$ cat src/rtl/camera_capture_v2.sv
// OV7670 capture front end: pairs camera bytes into RGB444 pixels, skips settling
// frames, and emits linear frame-buffer writes plus per-frame completion/error status.
module camera_capture_v2 #(
  parameter int H_RES       = 640,
  parameter int V_RES       = 480,
  parameter int ADDR_W      = 19,
  parameter int SKIP_FRAMES = 2
) (
  input  logic              pclk,
  input  logic              rst_n,
  input  logic              vsync,
  input  logic              href,
  input  logic [7:0]        data,
  input  logic              capture_en,
  input  logic [1:0]        mode,
  output logic              wr_en,
  output logic [ADDR_W-1:0] pix_addr,
  output logic [11:0]       pix_data,
  output logic              frame_done,
  output logic              frame_err,
  output logic [15:0]       frame_cnt,
  output logic              busy
);

  localparam logic [ADDR_W:0] TOTAL_L   = (ADDR_W+1)'(H_RES * V_RES);
  localparam logic [15:0]     H_L       = 16'(H_RES);
  localparam logic [15:0]     V_L       = 16'(V_RES);
  localparam logic [15:0]     SKIP_LAST = (SKIP_FRAMES > 0) ? 16'(SKIP_FRAMES - 1) : 16'd0;

  typedef enum logic [1:0] {S_IDLE, S_SKIP, S_ARMED, S_CAPTURE} state_t;

  function automatic logic [11:0] to_rgb444(input logic [1:0] m, input logic [7:0] b0,
                                            input logic [7:0] b1);
    case (m)
      2'd1:    return {b0[3:0], b1[7:4], b1[3:0]};
      2'd2:    return {3{b0[7:4]}};
      default: return {b0[7:4], b0[2:0], b1[7], b1[4:1]};
    endcase
  endfunction

  state_t            state_q, state_d;
  logic [15:0]       skip_cnt_q, skip_cnt_d;
  logic              vsync_q, href_q;
  logic              phase_q, phase_d;
  logic [7:0]        b0_q, b0_d;
  logic [1:0]        mode_q, mode_d;
  logic [ADDR_W:0]   addr_q, addr_d;
  logic [15:0]       pix_cnt_q, pix_cnt_d;
  logic [15:0]       line_cnt_q, line_cnt_d;
  logic              err_q, err_d;
  logic              wr_en_q, wr_en_d;
  logic [ADDR_W-1:0] pix_addr_q, pix_addr_d;
  logic [11:0]       pix_data_q, pix_data_d;
  logic              frame_done_q, frame_done_d;
  logic              frame_err_q, frame_err_d;
  logic [15:0]       frame_cnt_q, frame_cnt_d;
  logic              pend_q, pend_d;
  logic              pend_err_q, pend_err_d;
  logic              vs_rise, vs_fall, fin_err;

  assign vs_rise = vsync & ~vsync_q;
  assign vs_fall = ~vsync & vsync_q;

  always_comb begin
    state_d      = state_q;
    skip_cnt_d   = skip_cnt_q;
    phase_d      = phase_q;
    b0_d         = b0_q;
    mode_d       = mode_q;
    addr_d       = addr_q;
    pix_cnt_d    = pix_cnt_q;
    line_cnt_d   = line_cnt_q;
    err_d        = err_q;
    wr_en_d      = 1'b0;
    pix_addr_d   = pix_addr_q;
    pix_data_d   = pix_data_q;
    frame_done_d = 1'b0;
    frame_err_d  = 1'b0;
    frame_cnt_d  = frame_cnt_q;
    pend_d       = 1'b0;
    pend_err_d   = pend_err_q;
    fin_err      = 1'b0;

    // A frame whose last pixel landed on the vsync-rise cycle reports one cycle later.
    if (pend_q) begin
      frame_done_d = 1'b1;
      frame_err_d  = pend_err_q;
      frame_cnt_d  = frame_cnt_q + 16'd1;
    end

    case (state_q)
      S_IDLE: begin
        if (capture_en && vs_rise) begin
          skip_cnt_d = 16'd0;
          state_d    = (SKIP_FRAMES > 0) ? S_SKIP : S_ARMED;
        end
      end
      S_SKIP: begin
        if (!capture_en) state_d = S_IDLE;
        else if (vs_rise) begin
          if (skip_cnt_q == SKIP_LAST) state_d = S_ARMED;
          else skip_cnt_d = skip_cnt_q + 16'd1;
        end
      end
      S_ARMED: begin
        if (vs_fall) begin
          state_d    = S_CAPTURE;
          mode_d     = (mode == 2'd3) ? 2'd0 : mode;
          addr_d     = '0;
          pix_cnt_d  = 16'd0;
          line_cnt_d = 16'd0;
          phase_d    = 1'b0;
          err_d      = 1'b0;
        end
      end
      S_CAPTURE: begin
        if (href) begin
          if (!phase_q) begin
            b0_d    = data;
            phase_d = 1'b1;
          end else begin
            phase_d = 1'b0;
            if (addr_q < TOTAL_L && pix_cnt_q < H_L) begin
              wr_en_d    = 1'b1;
              pix_addr_d = addr_q[ADDR_W-1:0];
              pix_data_d = to_rgb444(mode_q, b0_q, data);
              addr_d     = addr_q + 1'b1;
              pix_cnt_d  = pix_cnt_q + 16'd1;
            end else begin
              err_d = 1'b1;
            end
          end
        end else begin
          phase_d = 1'b0;
          if (phase_q) err_d = 1'b1;
        end
        if (href_q && !href) begin
          if (pix_cnt_q != H_L) err_d = 1'b1;
          line_cnt_d = (line_cnt_q == 16'hFFFF) ? line_cnt_q : line_cnt_q + 16'd1;
          pix_cnt_d  = 16'd0;
        end
        if (vs_rise) begin
          phase_d = 1'b0;
          fin_err = err_d | (line_cnt_d != V_L);
          if (wr_en_d) begin
            pend_d     = 1'b1;
            pend_err_d = fin_err;
          end else begin
            frame_done_d = 1'b1;
            frame_err_d  = fin_err;
            frame_cnt_d  = frame_cnt_q + 16'd1;
          end
          state_d = capture_en ? S_ARMED : S_IDLE;
        end
      end
      default: state_d = S_IDLE;
    endcase
  end

  always_ff @(posedge pclk or negedge rst_n) begin
    if (!rst_n) begin
      state_q      <= S_IDLE;
      skip_cnt_q   <= 16'd0;
      vsync_q      <= 1'b0;
      href_q       <= 1'b0;
      phase_q      <= 1'b0;
      b0_q         <= 8'd0;
      mode_q       <= 2'd0;
      addr_q       <= '0;
      pix_cnt_q    <= 16'd0;
      line_cnt_q   <= 16'd0;
      err_q        <= 1'b0;
      wr_en_q      <= 1'b0;
      pix_addr_q   <= '0;
      pix_data_q   <= 12'd0;
      frame_done_q <= 1'b0;
      frame_err_q  <= 1'b0;
      frame_cnt_q  <= 16'd0;
      pend_q       <= 1'b0;
      pend_err_q   <= 1'b0;
    end else begin
      state_q      <= state_d;
      skip_cnt_q   <= skip_cnt_d;
      vsync_q      <= vsync;
      href_q       <= href;
      phase_q      <= phase_d;
      b0_q         <= b0_d;
      mode_q       <= mode_d;
      addr_q       <= addr_d;
      pix_cnt_q    <= pix_cnt_d;
      line_cnt_q   <= line_cnt_d;
      err_q        <= err_d;
      wr_en_q      <= wr_en_d;
      pix_addr_q   <= pix_addr_d;
      pix_data_q   <= pix_data_d;
      frame_done_q <= frame_done_d;
      frame_err_q  <= frame_err_d;
      frame_cnt_q  <= frame_cnt_d;
      pend_q       <= pend_d;
      pend_err_q   <= pend_err_d;
    end
  end

  assign wr_en      = wr_en_q;
  assign pix_addr   = pix_addr_q;
  assign pix_data   = pix_data_q;
  assign frame_done = frame_done_q;
  assign frame_err  = frame_err_q;
  assign frame_cnt  = frame_cnt_q;
  assign busy       = (state_q == S_SKIP) || (state_q == S_CAPTURE);

endmodule
$ cat config.mk
export PLATFORM = ihp-sg13g2
export DESIGN_NAME = camera_capture_v2
export DESIGN_NICKNAME = d
export VERILOG_FILES = /design/src/rtl/camera_capture_v2.sv
export SDC_FILE = /design/constraint.sdc
export NUM_CORES = 1
export LEC_CHECK = 0
export ABC_CLOCK_PERIOD_IN_PS = 1700
export BUFFER_PORTS_ARGS = -buffer_cell sg13g2_buf_2
export CAP_MARGIN = 10
export CORE_MARGIN = 20
export CORE_UTILIZATION = 30
export CTS_BUF_LIST = sg13g2_buf_4 sg13g2_buf_8 sg13g2_buf_16
export CTS_CLUSTER_DIAMETER = 150
export DETAILED_ROUTE_END_ITERATION = 8
export SETUP_SLACK_MARGIN = 0.3
export SYNTH_ARGS = -nofsm -noshare
export SYNTH_HDL_FRONTEND = slang
export SYNTH_SLANG_ARGS = --single-unit
$ cat constraint.sdc
create_clock -name pclk -period 1.7 [get_ports pclk]
set_input_delay 0.34 -clock pclk [delete_from_list [all_inputs] [get_ports pclk]]
set_output_delay 0.34 -clock pclk [all_outputs]
set_load 0.03 [all_outputs]
### Word-level counts from Yosys, hierarchy flattened

Cells that the tools add are included.

* bitwise operators: 6
* reduce and logical (&&, ||, !) cells: 17
* $lt $le $gt $ge: 2
* add/sub/neg operators: 5
* mux-type cells: 63
* equality and inequality tests: 24

Operators with widths (count)
* $mux W16: 16
* $pmux W16 S2: 3
* $mux W20: 4
* $add A16 B1 Y16 const B: 4
* $pmux W20 S2: 1
* $mux W1: 27
* $pmux W12 S2: 1
* $add A20 B1 Y20 const B: 1
* $lt A20 B19 Y1 const B: 1
* $reduce_and A5 Y1: 4
* $ne A2 B2 Y1 const B: 9
* $eq A16 B1 Y1 const B: 1
* $eq A16 B16 Y1 const B: 1
* $lt A16 B10 Y1 const B: 1
* $mux W2: 8
* $ne A16 B10 Y1 const B: 1
* $ne A16 B9 Y1 const B: 1
* $ne A3 B3 Y1 const B: 5
* $eq A2 B2 Y1 const B: 4
* $pmux W2 S4: 1
* $reduce_and A3 Y1: 2
* $eq A2 B1 Y1 const B: 2
* $pmux W1 S2: 2
* $reduce_and A2 Y1: 2
* 9 further kinds: 15

* word-level logic and storage cells: 136
* output and inout bits: 51
* bits in registers: 136
* input bits: 15

### Logic depth before layout (Yosys ltp)

Gate-level depths: netlist of run 1.

* word-level depth: 12
* depth in mapped cells: 8

### Least setup slack after synthesis of run 1

Ideal clock, no wire load.

* path kind: in2reg
* start: input port href
* end: register frame_err_q, in the netlist frame_err
* stages on the path: 7
* required time: 1578 ps
* arrival time: 1280 ps
* setup time: 122 ps
* setup slack: 298 ps
* cell sequence: nand3b_1 > buf_1 > nor3_2 > nand2_2 > a221oi_1 > nand3_1 > mux2_1

* longest elaborated chain between the ends: 9
* elaborated cells on any way between the ends: 15
* those cells by class: eq/ne: 1; mux: 11; bitwise: 1; reduce/logical: 2

RTL lines
* from (decl): line 12 `input logic href,`
* $logic_not A1 Y1: line 137 `if (href_q && !href) begin`
* $logic_and A1 B1 Y1: line 137
* $mux W16: line 137
* $mux W16: line 91 `case (state_q)`
* $ne A16 B9 Y1: line 144 `fin_err = err_d | (line_cnt_d != V_L);`
* $or A1 B1 Y1: line 144
* $mux W1 (*): line 145 `if (wr_en_d) begin`
* $mux W1 (*): line 142 `if (vs_rise) begin`
* $mux W1 (*): line 91
* net frame_err_d: line 55 `logic frame_err_q, frame_err_d;`
* to (signal assigned): line 197 `frame_err_q <= frame_err_d;`
* to (decl): line 55

The timed path passes the listed nets; every way through them passes the cells marked *. The select of a mux whose other input is x is not followed.
A chain may end at the register's enable or synchronous reset.

### Worst setup path in the final report of run 1

* start: register pix_cnt_q[15]
* end: register addr_q[15]

* longest elaborated chain between the ends: 4

RTL lines
* from (decl): line 48 `logic [15:0] pix_cnt_q, pix_cnt_d;`
* from (signal assigned): line 190 `pix_cnt_q <= pix_cnt_d;`
* $lt A16 B10 Y1: line 123 `if (addr_q < TOTAL_L && pix_cnt_q < H_L) begin`
* $logic_and A1 B1 Y1: line 123
* $ne A2 B2 Y1 (no line)
* $reduce_and A5 Y1 (no line)
* to (signal assigned): line 189 `addr_q <= addr_d;`
* to (decl): line 47 `logic [ADDR_W:0] addr_q, addr_d;`

Every way passes these cells.

==> flow_metrics.tcl, run 1 <==
set metrics [dict create \
    outcome "finished with violations" \
    violations "max-fanout violations" \
    yosysWarnings 1 \
    total_power_uw 10500 \
    final_area_um2 15800 \
    num_rows 53 \
    p_seq_frac 0.489 \
    peakVddDrop_mv 5.81 \
    pwr-share-comb 0.131 \
    cap_violations 0 \
    route.vias.total 5830 \
    gp_congestion 0.459 \
    first_pass_iters 4 \
    ys_seq_elements 136 \
    hpwlAfterDp_um 16900 \
    clock-sinks 136 \
    ys_seq_area_frac 0.534 \
    cp_max_fo 4 \
    fin_cells 936 \
    drv_fanout 1 \
    multi_input_area_um2 5340 \
    syn_area_per_cell_um2 17.2 \
    drcViolationCount 0 \
    power_density_nw_per_um2 665 \
    grt_max_degree 17 \
    worstPathRequired_ns 1.96 \
    power.switching_uw 2250 \
    clk_latency_ns 0.37 \
    portBuffers 65 \
    critPathArrivalTime_ns 1.69 \
    cts.hold.buffers_added 0 \
    track_usage 0.0515 \
    dieWidth_um 244 \
    synth_comb_area_leader "simple AND/OR/NAND/NOR gates" \
    dpl_cell_area_um2 13400 \
    wl_um 23900 \
    diodes 0 \
    post_drt_wl_per_cell_um 25.5 \
    ant_nets 0 \
    synth.area.mux_share 0.0567 \
    layout-drive-gt1-share 0.213 \
    grt_pass1_vias 5779 \
    start_kind "flip-flop" \
    worst_hold_path_type "in2reg" \
    switching_share 0.215 \
    synth_cell_types 35 \
    nets 945 \
    seqCellArea_um2 6670 \
    fin_setup_tns_ns 0 \
    synth_cells 728 \
    synth_compound_area_frac 0.120 \
    clockBufferDepth 3 \
    slew_headroom 0.851 \
    intPower_uw 8240 \
    cts_buffers 49 \
    total_leakage_power_uw 1.67 \
    fill_cells 2493 \
    crit_type "reg2reg" \
    worstSetupEndpointType "flip-flop" \
    syn-cell-area_um2 12500 \
    fin_skew_ns 0.00904 \
    tightest_slew_ns 0.372 \
    area_delta_synth_final_pct 26.5 \
    htreeDepth 5 \
    rsz0062_at_grt "true" \
    taps 0 \
    grt_overflow 0 \
    dp_cells 836 \
    finalSetupViolCount 0 \
    fmax_mhz 695 \
    post-route-period-util 0.846 \
    yosys.area_share.simple 0.203 \
    p_clk_frac 0.380 \
    cts_tree "done" \
    finalHoldViolCount 0 \
    start_util 0.306 \
    grt_pass1_wl_um 36400 \
    drv_slew 0 \
    antenna_found_initial 0 \
    post-route-min-period_ns 1.44 \
    clockRootBuffer "buf_8" \
    core-area_um2 40800 \
    die_y_um 244 \
    viasPerCell 6.23 \
    ios 66 \
    die-area_um2 59600 \
    synth-xor-area-share 0.0349 \
    drtIter0Drc 262 \
    syn-num-nets 743 \
    cts.clk_slew.worst_paths_ns 0.03 \
]
## critical path, cell delays in order (launching register included)
cell,delay (ns)
dfrbpq_2,0.18
nor4_2,0.20
and2_1,0.14
nand4_1,0.11
buf_2,0.12
nor3_2,0.16
buf_1,0.12
mux2_1,0.16
a21o_1,0.12
## what timing repair did
| item | CTS | global route |
|---|---|---|
| gates cloned | 0 | 0 |
| endpoints found under the setup margin | 61 | 88 |
| setup buffers | 14 | 29 |
| resized for setup | 10 | 65 |
| pin swaps | 12 | 35 |
## cell usage after synthesis, drive strengths merged
| cell | n | share of area |
|---|---|---|
| a21o | 7 | 0.0071 |
| a21oi | 63 | 0.046 |
| a221oi | 2 | 0.0023 |
| a22oi | 9 | 0.0078 |
| and2 | 9 | 0.0065 |
| and3 | 2 | 0.0020 |
| and4 | 5 | 0.0058 |
| buf | 47 | 0.033 |
| dfrbpq | 136 | 0.53 |
| inv | 43 | 0.019 |
| mux2 | 39 | 0.057 |
| nand2 | 52 | 0.031 |
| nand2b | 9 | 0.0070 |
| nand3 | 24 | 0.017 |
| nand3b | 7 | 0.0071 |
| nand4 | 27 | 0.024 |
| nor2 | 66 | 0.039 |
| nor2b | 17 | 0.012 |
| nor3 | 25 | 0.020 |
| nor4 | 16 | 0.017 |
| o21ai | 78 | 0.057 |
| or2 | 4 | 0.0029 |
| or3 | 7 | 0.0071 |
| or4 | 4 | 0.0046 |
| xnor2 | 18 | 0.021 |
| xor2 | 12 | 0.014 |
## power by group through the flow
stage | clock [µW] | sequential [µW] | combinational (µW)
after floorplan | 0 | 5200 | 793
after global placement | 0 | 5150 | 1290
after detailed placement | 0 | 5160 | 1300
after CTS | 4020 | 5130 | 1330
after global routing | 4200 | 5170 | 1510
final | 3990 | 5130 | 1370
## state kept, by name (all words and copies together) (netlist names), 2 cells and up
name        flops
addr_q         20
pix_addr       19
frame_cnt      16
line_cnt_q     16
pix_cnt_q      16
skip_cnt_q     16
pix_data       12
b0_q            8
mode_q          2
state_q         2
## kinds of logic (layout without fill, tap and decap cells)
kind of cell | Yosys count | count (layout)
flops | 136 | 136
simple gates | 274 | 274
compound gates | 159 | 159
xor+xnor | 30 | 30
mux | 39 | 39
buf+inv | 90 | 298
## routing by layer
metal	vias to the layer above	GRT usage	wire length (µm)
Metal5	-	0	0
Metal1	3051	-	-
Metal4	0	0.000592	363
Metal3	73	0.0837	10600
Metal2	2706	0.126	13000
## path summary, 6_finish.rpt
kind | startpoint | end | slack (ns) | cells past startpoint
min in group asynchronous | rst_n | frame_cnt[4] | 0.31 | 2
max in group asynchronous | rst_n | pix_data[9] | 0.96 | 4
max reg2reg | pix_cnt_q[15] | addr_q[15] | 0.26 | 8
min | vsync | vsync_q | 0.09 | 1
min reg2reg | addr_q[19] | addr_q[19] | 0.28 | 1
max | pix_cnt_q[15] | addr_q[15] | 0.26 | 8
## per-stage QoR
stage / utilization / worst slack (ns) / hold WS (ns)
floorplan: - / 0.317 / 0.255
global placement: 0.328 / 0.100 / 0.266
detailed placement: 0.328 / 0.0326 / 0.268
CTS: 0.371 / 0.257 / 0.0747
global route: 0.387 / 0.151 / 0.0718
finish: 0.387 / 0.261 / 0.0904
## placed cells by master, fill, tap and decap left out, types with 21 or more instances in the layout
cell type / n
a21oi_1: 45
inv_1: 50
nor3_1: 21
buf_16: 21
dfrbpq_1: 133
nor2_1: 63
buf_1: 92
buf_2: 85
o21ai_1: 78
nand2_1: 46
nand3_1: 24
buf_8: 45
nand4_1: 27
mux2_1: 39
## area by class of cell
class,count,share of cell area
clock inverter,8,0.00276
timing repair buffer,198,0.127
clock buffer,49,0.0952
inverter,43,0.0149
sequential,136,0.422
multi-input combinational,502,0.338
Note: power is estimated with default switching activity, not from simulation.
==> run 2: changes to the inputs <==
Settings changed: ABC_CLOCK_PERIOD_IN_PS 1700 to 1210.
Clock period 1.7 ns to 1.21 ns, I/O delays scaled along.
==> run 2 against run 1 <==
  * The flow finishes with violations (max-fanout violations, negative setup slack)
  * Flip-flop and latch count is the same
  * Non-clock buffer count rose by 162
  * Via count up 11%
  * Global-route usage up 1.1 points
  * Clock power rose by 42%
  * Power up 51%
  * Clock-buffer cell count unchanged
  * Hold slack worse by 0.013 ns
  * Combinational power rose by 120%
  * Clock skew grew 0.0012 ns
  * Die area stayed put
  * Cell area increased by 20%
  * Largest power group unchanged
==> flow_metrics.tcl, run 2 (same netlist as run 1, synthesis figures left out) <==
set metrics [dict create \
    finalSetupViolCount 83 \
    violations "max-fanout violations, negative setup slack" \
    total_power_uw 15900 \
    switching_share 0.220 \
    cpMaxStageDelayCell "dfrbpq_1" \
    dieWidth_um 244 \
    largest_register_ffs 20 \
    cp_slowest_stage_delay_ns 0.18 \
    final.hold.worst_slack_ns 0.0773 \
    post_drt_wl_per_cell_um 26.1 \
    seqCellArea_um2 6770 \
    regMostFlops "addr_q" \
    core-area_um2 40800 \
    tightest_slew_ns 0.298 \
    route.vias.total 6479 \
    peakVddDrop_mv 25.4 \
    layout-drive-gt1-share 0.343 \
    worstPathRequired_ns 1.45 \
    post-route-min-period_ns 1.36 \
    drv_fanout 1 \
    track_usage 0.0625 \
    outcome "finished with violations" \
    slew_headroom 0.881 \
    antenna_found_initial 0 \
    post-route-period-util 1.12 \
    multi_input_area_um2 5670 \
    wl_um 28700 \
    drv_slew 0 \
    wirelength_metal2_um 15800 \
    drcViolationCount 0 \
    rsz0062_at_grt "true" \
    die_y_um 244 \
    critPathArrivalTime_ns 1.60 \
    portBuffers 65 \
    final_common_cell "buf_1" \
    fin_skew_ns 0.0103 \
    start_util 0.306 \
    drtIter0Drc 342 \
    cap_violations 0 \
    intPower_uw 12400 \
    pwr-share-comb 0.189 \
    taps 0 \
    dr_wl_metal4_um 808 \
    ios 66 \
    metal3WireLength_um 12100 \
    num_rows 53 \
    finalHoldViolCount 0 \
    clk_latency_ns 0.37 \
    crit_type "reg2reg" \
    fill_cells 2250 \
    power_density_nw_per_um2 840 \
    first_pass_iters 4 \
    grt_pass1_vias 6462 \
    gp_congestion 0.469 \
    hpwlAfterDp_um 18300 \
    p_seq_frac 0.456 \
    start_kind "flip-flop" \
    grt_overflow 0 \
    clockBufferDepth 3 \
    diodes 0 \
    fin_setup_tns_ns -6.21 \
    cts_buffers 49 \
    viasPerCell 5.90 \
    fmax_mhz 735 \
    power.switching_uw 3490 \
    clock-sinks 136 \
    dp_cells 935 \
    grt_max_degree 17 \
    fin_cells 1099 \
    area_delta_synth_final_pct 51.4 \
    worst_hold_path_type "in2reg" \
    clockRootBuffer "buf_8" \
    cp_max_fo 7 \
    final_cell_mix "buf_1, buf_8, o21ai_1" \
    ant_nets 0 \
    worstSetupEndpointType "flip-flop" \
    nets 1107 \
    die-area_um2 59600 \
    htreeDepth 5 \
    rrSetupSlack_ns -0.15 \
    cts_tree "done" \
    cts.clk_slew.worst_paths_ns 0.03 \
    p_clk_frac 0.356 \
    total_leakage_power_uw 1.56 \
    cp_cell_sequence "nor4_2 > buf_1 > nand4_1 > a21oi_2 > nand3_1 > buf_4 > buf_16 > buf_8 > o21ai_1 > a21oi_1" \
    grt_pass1_wl_um 43200 \
    setup_ws_ns -0.151 \
]
run 2: cell count changes in the layout (fill, tap and decap cells not counted), moves of 13 or more:
cell and delta:
nor2_1 -13, nand2_2 +15, dfrbpq_2 +58, nor2_2 +13, buf_2 -25, a21oi_2 +18
buf_8 +65, buf_1 +104, dfrbpq_1 -58, nand2_1 -15, a21oi_1 -18
run 2: path summary, 6_finish.rpt:
kind / startpoint / end / depth (start not counted)
worst max-delay path: pix_cnt_q[15] / addr_q[7] / 10
worst min-delay path: data[2] / b0_q[2] / 3
worst max register to register: pix_cnt_q[15] / addr_q[7] / 10
worst min register to register: pix_cnt_q[10] / pix_cnt_q[10] / 1
max in group asynchronous: rst_n / addr_q[11] / 3
min in group asynchronous: rst_n / line_cnt_q[15] / 2
run 2: worst max-delay path: cells and delay by family (launching register included):
family / cells / cell delay, ns
simple gates: 3 / 0.40
compound gates: 3 / 0.28
flops: 1 / 0.18
buf+inv: 4 / 0.38
run 2: metal layers:
layer   global-route usage  vias to the layer above  share of wire
Metal1                   -                     3392              -
Metal2               0.159                     2950           0.55
Metal3              0.0972                      137           0.42
Metal4                   0                        0          0.028
Metal5                   0                        -              0
run 2: stage by stage:
stage	utilization	setup WS, ns	area, µm²
final	0.464	-0.151	18900
after CTS	0.446	-0.122	18200
after detailed placement	0.358	-0.204	14600
after floorplan	-	-0.0868	12900
after global routing	0.464	-0.238	18900
after global placement	0.358	-0.182	14600
run 2: repair_timing:
| item | 4_1_cts | 5_1_grt |
|---|---|---|
| hold endpoints to repair | 1 | 0 |
| setup buffers | 65 | 40 |
| pin swaps | 65 | 45 |
| hold buffers | 1 | 0 |
| setup endpoints to repair | 180 | 185 |
| gates resized for setup | 238 | 51 |
run 2: power groups by stage:
stage / sequential (µW) / combinational (µW) / clock [µW]
global route: 7280 / 3230 / 5920
detailed placement: 7200 / 2090 / 0
global placement: 7200 / 2060 / 0
floorplan: 7320 / 1210 / 0
CTS: 7230 / 2790 / 5650
finish: 7230 / 3000 / 5650
run 2: layout make-up:
cell class,instances,share of cell area
timing repair buffer,360,0.247
inverter,43,0.0128
clock inverter,9,0.00259
multi-input combinational,502,0.300
sequential,136,0.358
clock buffer,49,0.0796
==> run 3: changes to the inputs <==
Settings changed: ABC_CLOCK_PERIOD_IN_PS 1210 to 1750, CELL_PAD_IN_SITES_DETAIL_PLACEMENT set to 0, CELL_PAD_IN_SITES_GLOBAL_PLACEMENT set to 1, PLACE_DENSITY_LB_ADDON set to 0.1.
Clock period 1.21 ns to 1.75 ns, I/O delays scaled along.
==> run 3 against run 2 <==
  * The flow finishes with violations (max-fanout violations)
  * Register-to-register slack gained 0.42 ns
  * Power fell by 36%
  * Critical path type unchanged
  * Flip-flop and latch count unchanged
  * Sequential power is 31% lower
  * Largest power group unchanged
  * Utilization is 8.2 points lower
  * Hold slack better by 0.024 ns
  * Worst setup slack improved by 0.42 ns
  * Non-clock buffer count shrank 166
==> flow_metrics.tcl, run 3 (same netlist as run 1, synthesis figures left out) <==
set metrics [dict create \
    cap_violations 0 \
    drv_slew 0 \
    clockRootBuffer "buf_8" \
    fin_skew_ns 0.00545 \
    clk_latency_ns 0.37 \
    cts.clk_slew.worst_paths_ns 0.03 \
    cts_tree "done" \
    hold_depth 1 \
    core-area_um2 40800 \
    clock-sinks 136 \
    grt_pass1_wl_um 39800 \
    holdPathEnd "vsync_q" \
    track_usage 0.0581 \
    largest_register_ffs 20 \
    rsz0062_at_grt "true" \
    worst_hold_path_type "in2reg" \
    outcome "finished with violations" \
    layout-drive-gt1-share 0.205 \
    violations "max-fanout violations" \
    diodes 0 \
    r2r_start "pix_cnt_q[15]" \
    post_drt_wl_per_cell_um 27.6 \
    nets 941 \
    start_util 0.306 \
    total_leakage_power_uw 1.67 \
    cts.hold.buffers_added 0 \
    fmax_mhz 674 \
    drv_fanout 1 \
    wl_um 25700 \
    route.vias.total 5755 \
    worstPathRequired_ns 1.99 \
    grt_pass1_vias 5939 \
    regMostFlops "addr_q" \
    rrSetupSlack_ns 0.27 \
    finalSetupViolCount 0 \
    grt_overflow 0 \
    die-area_um2 59600 \
    post-route-min-period_ns 1.48 \
    final_cell_mix "dfrbpq_1, buf_2, buf_1" \
    tightest_slew_ns 0.495 \
    peakVddDrop_mv 11.1 \
    grt_max_degree 17 \
    num_rows 53 \
    finalHoldViolCount 0 \
    post-route-period-util 0.848 \
    gp_congestion 0.459 \
    cts_buffers 49 \
    drtIter0Drc 225 \
    fill_cells 2563 \
    hpwlAfterDp_um 18800 \
    fin_setup_tns_ns 0 \
    power_density_nw_per_um2 653 \
    slew_headroom 0.802 \
    drcViolationCount 0 \
    crit_type "reg2reg" \
    clockBufferDepth 3 \
    ant_nets 0 \
    final.hold.worst_slack_ns 0.101 \
    final_common_cell "dfrbpq_1" \
    ios 66 \
    antenna_found_initial 0 \
    htreeDepth 5 \
    viasPerCell 6.17 \
    start_kind "flip-flop" \
    portBuffers 65 \
    first_pass_iters 4 \
    critPathArrivalTime_ns 1.72 \
    min-delay-start "vsync" \
    cp_max_fo 8 \
    dieWidth_um 244 \
    die_y_um 244 \
    area_delta_synth_final_pct 24.7 \
    taps 0 \
    reg2reg_to "pix_data[1]" \
    worstSetupEndpointType "flip-flop" \
    reg2regPathDepth 10 \
]
[run 3: cell types whose count changed in the layout (fill, tap and decap cells not counted), moves of 13 or more]
cell      delta
buf_1      -107
dfrbpq_1    +56
dfrbpq_2    -56
nand2_2     -19
nand2_1     +19
buf_8       -70
buf_2       +31
buf_16      -13
nor2_1      +13
a21oi_1     +20
a21oi_2     -20
nor2_2      -13
[run 3: power breakdown]
group	switching, µW	total, µW	internal [µW]
sequential	228	4960	4740
clock	1150	3870	2720
combinational	800	1340	535
total	2180	10200	7990
[run 3: critical path, cell delays in order (launching register included)]
cell and delay (ns):
dfrbpq_2 0.18, nor4_2 0.18, buf_2 0.13, nand4_1 0.12, buf_1 0.11, a21oi_2 0.08
nand3_1 0.16, buf_8 0.14, buf_16 0.08, buf_1 0.08, o21ai_1 0.09
[run 3: worst max-delay path by stage]
stage                  start     endpoint  slack, ns  depth (start not counted)
3_5_place_dp            href    frame_err       0.06                          7
5_1_grt        pix_cnt_q[15]  pix_data[1]       0.15                         10
4_1_cts        pix_cnt_q[15]  pix_addr[9]       0.28                         11
6_report       pix_cnt_q[15]  pix_data[1]       0.27                         10
3_3_place_gp            href    frame_err       0.04                          7
2_1_floorplan           href    frame_err       0.34                          7
[run 3: per-stage QoR]
stage	cells	utilization	total power [µW]	setup slack, ns	instance area [µm²]
6_report	932	0.382	10200	0.266	15600
5_1_grt	932	0.382	10600	0.154	15600
4_1_cts	907	0.371	10200	0.280	15100
3_5_place_dp	838	0.330	6310	0.0591	13400
3_3_place_gp	838	0.330	6310	0.0359	13400
2_1_floorplan	728	-	5820	0.338	12500
[run 3: what timing repair did]
item                                    CTS  global route
endpoints found under the setup margin   38            90
pin swaps                                 8            36
gates resized for setup                   7            46
setup buffers                            12            25
[run 3: final cells by class]
type                    count  area (µm²)  area share
clock buffers              49        1500      0.0966
inverters                  43         234      0.0150
clock inverters             8        43.5     0.00280
flip-flops and latches    136        6670       0.428
multi-input cells         502        5290       0.340
repair buffers            194        1830       0.118
[run 3: layer usage]
| metal | track usage | share of wire | vias up | routed length (µm) |
|---|---|---|---|---|
| Metal1 | - | - | 3044 | - |
| Metal2 | 0.139 | 0.53 | 2648 | 13700 |
| Metal3 | 0.0971 | 0.45 | 63 | 11700 |
| Metal4 | 0 | 0.012 | 0 | 301 |
| Metal5 | 0 | 0 | - | 0 |
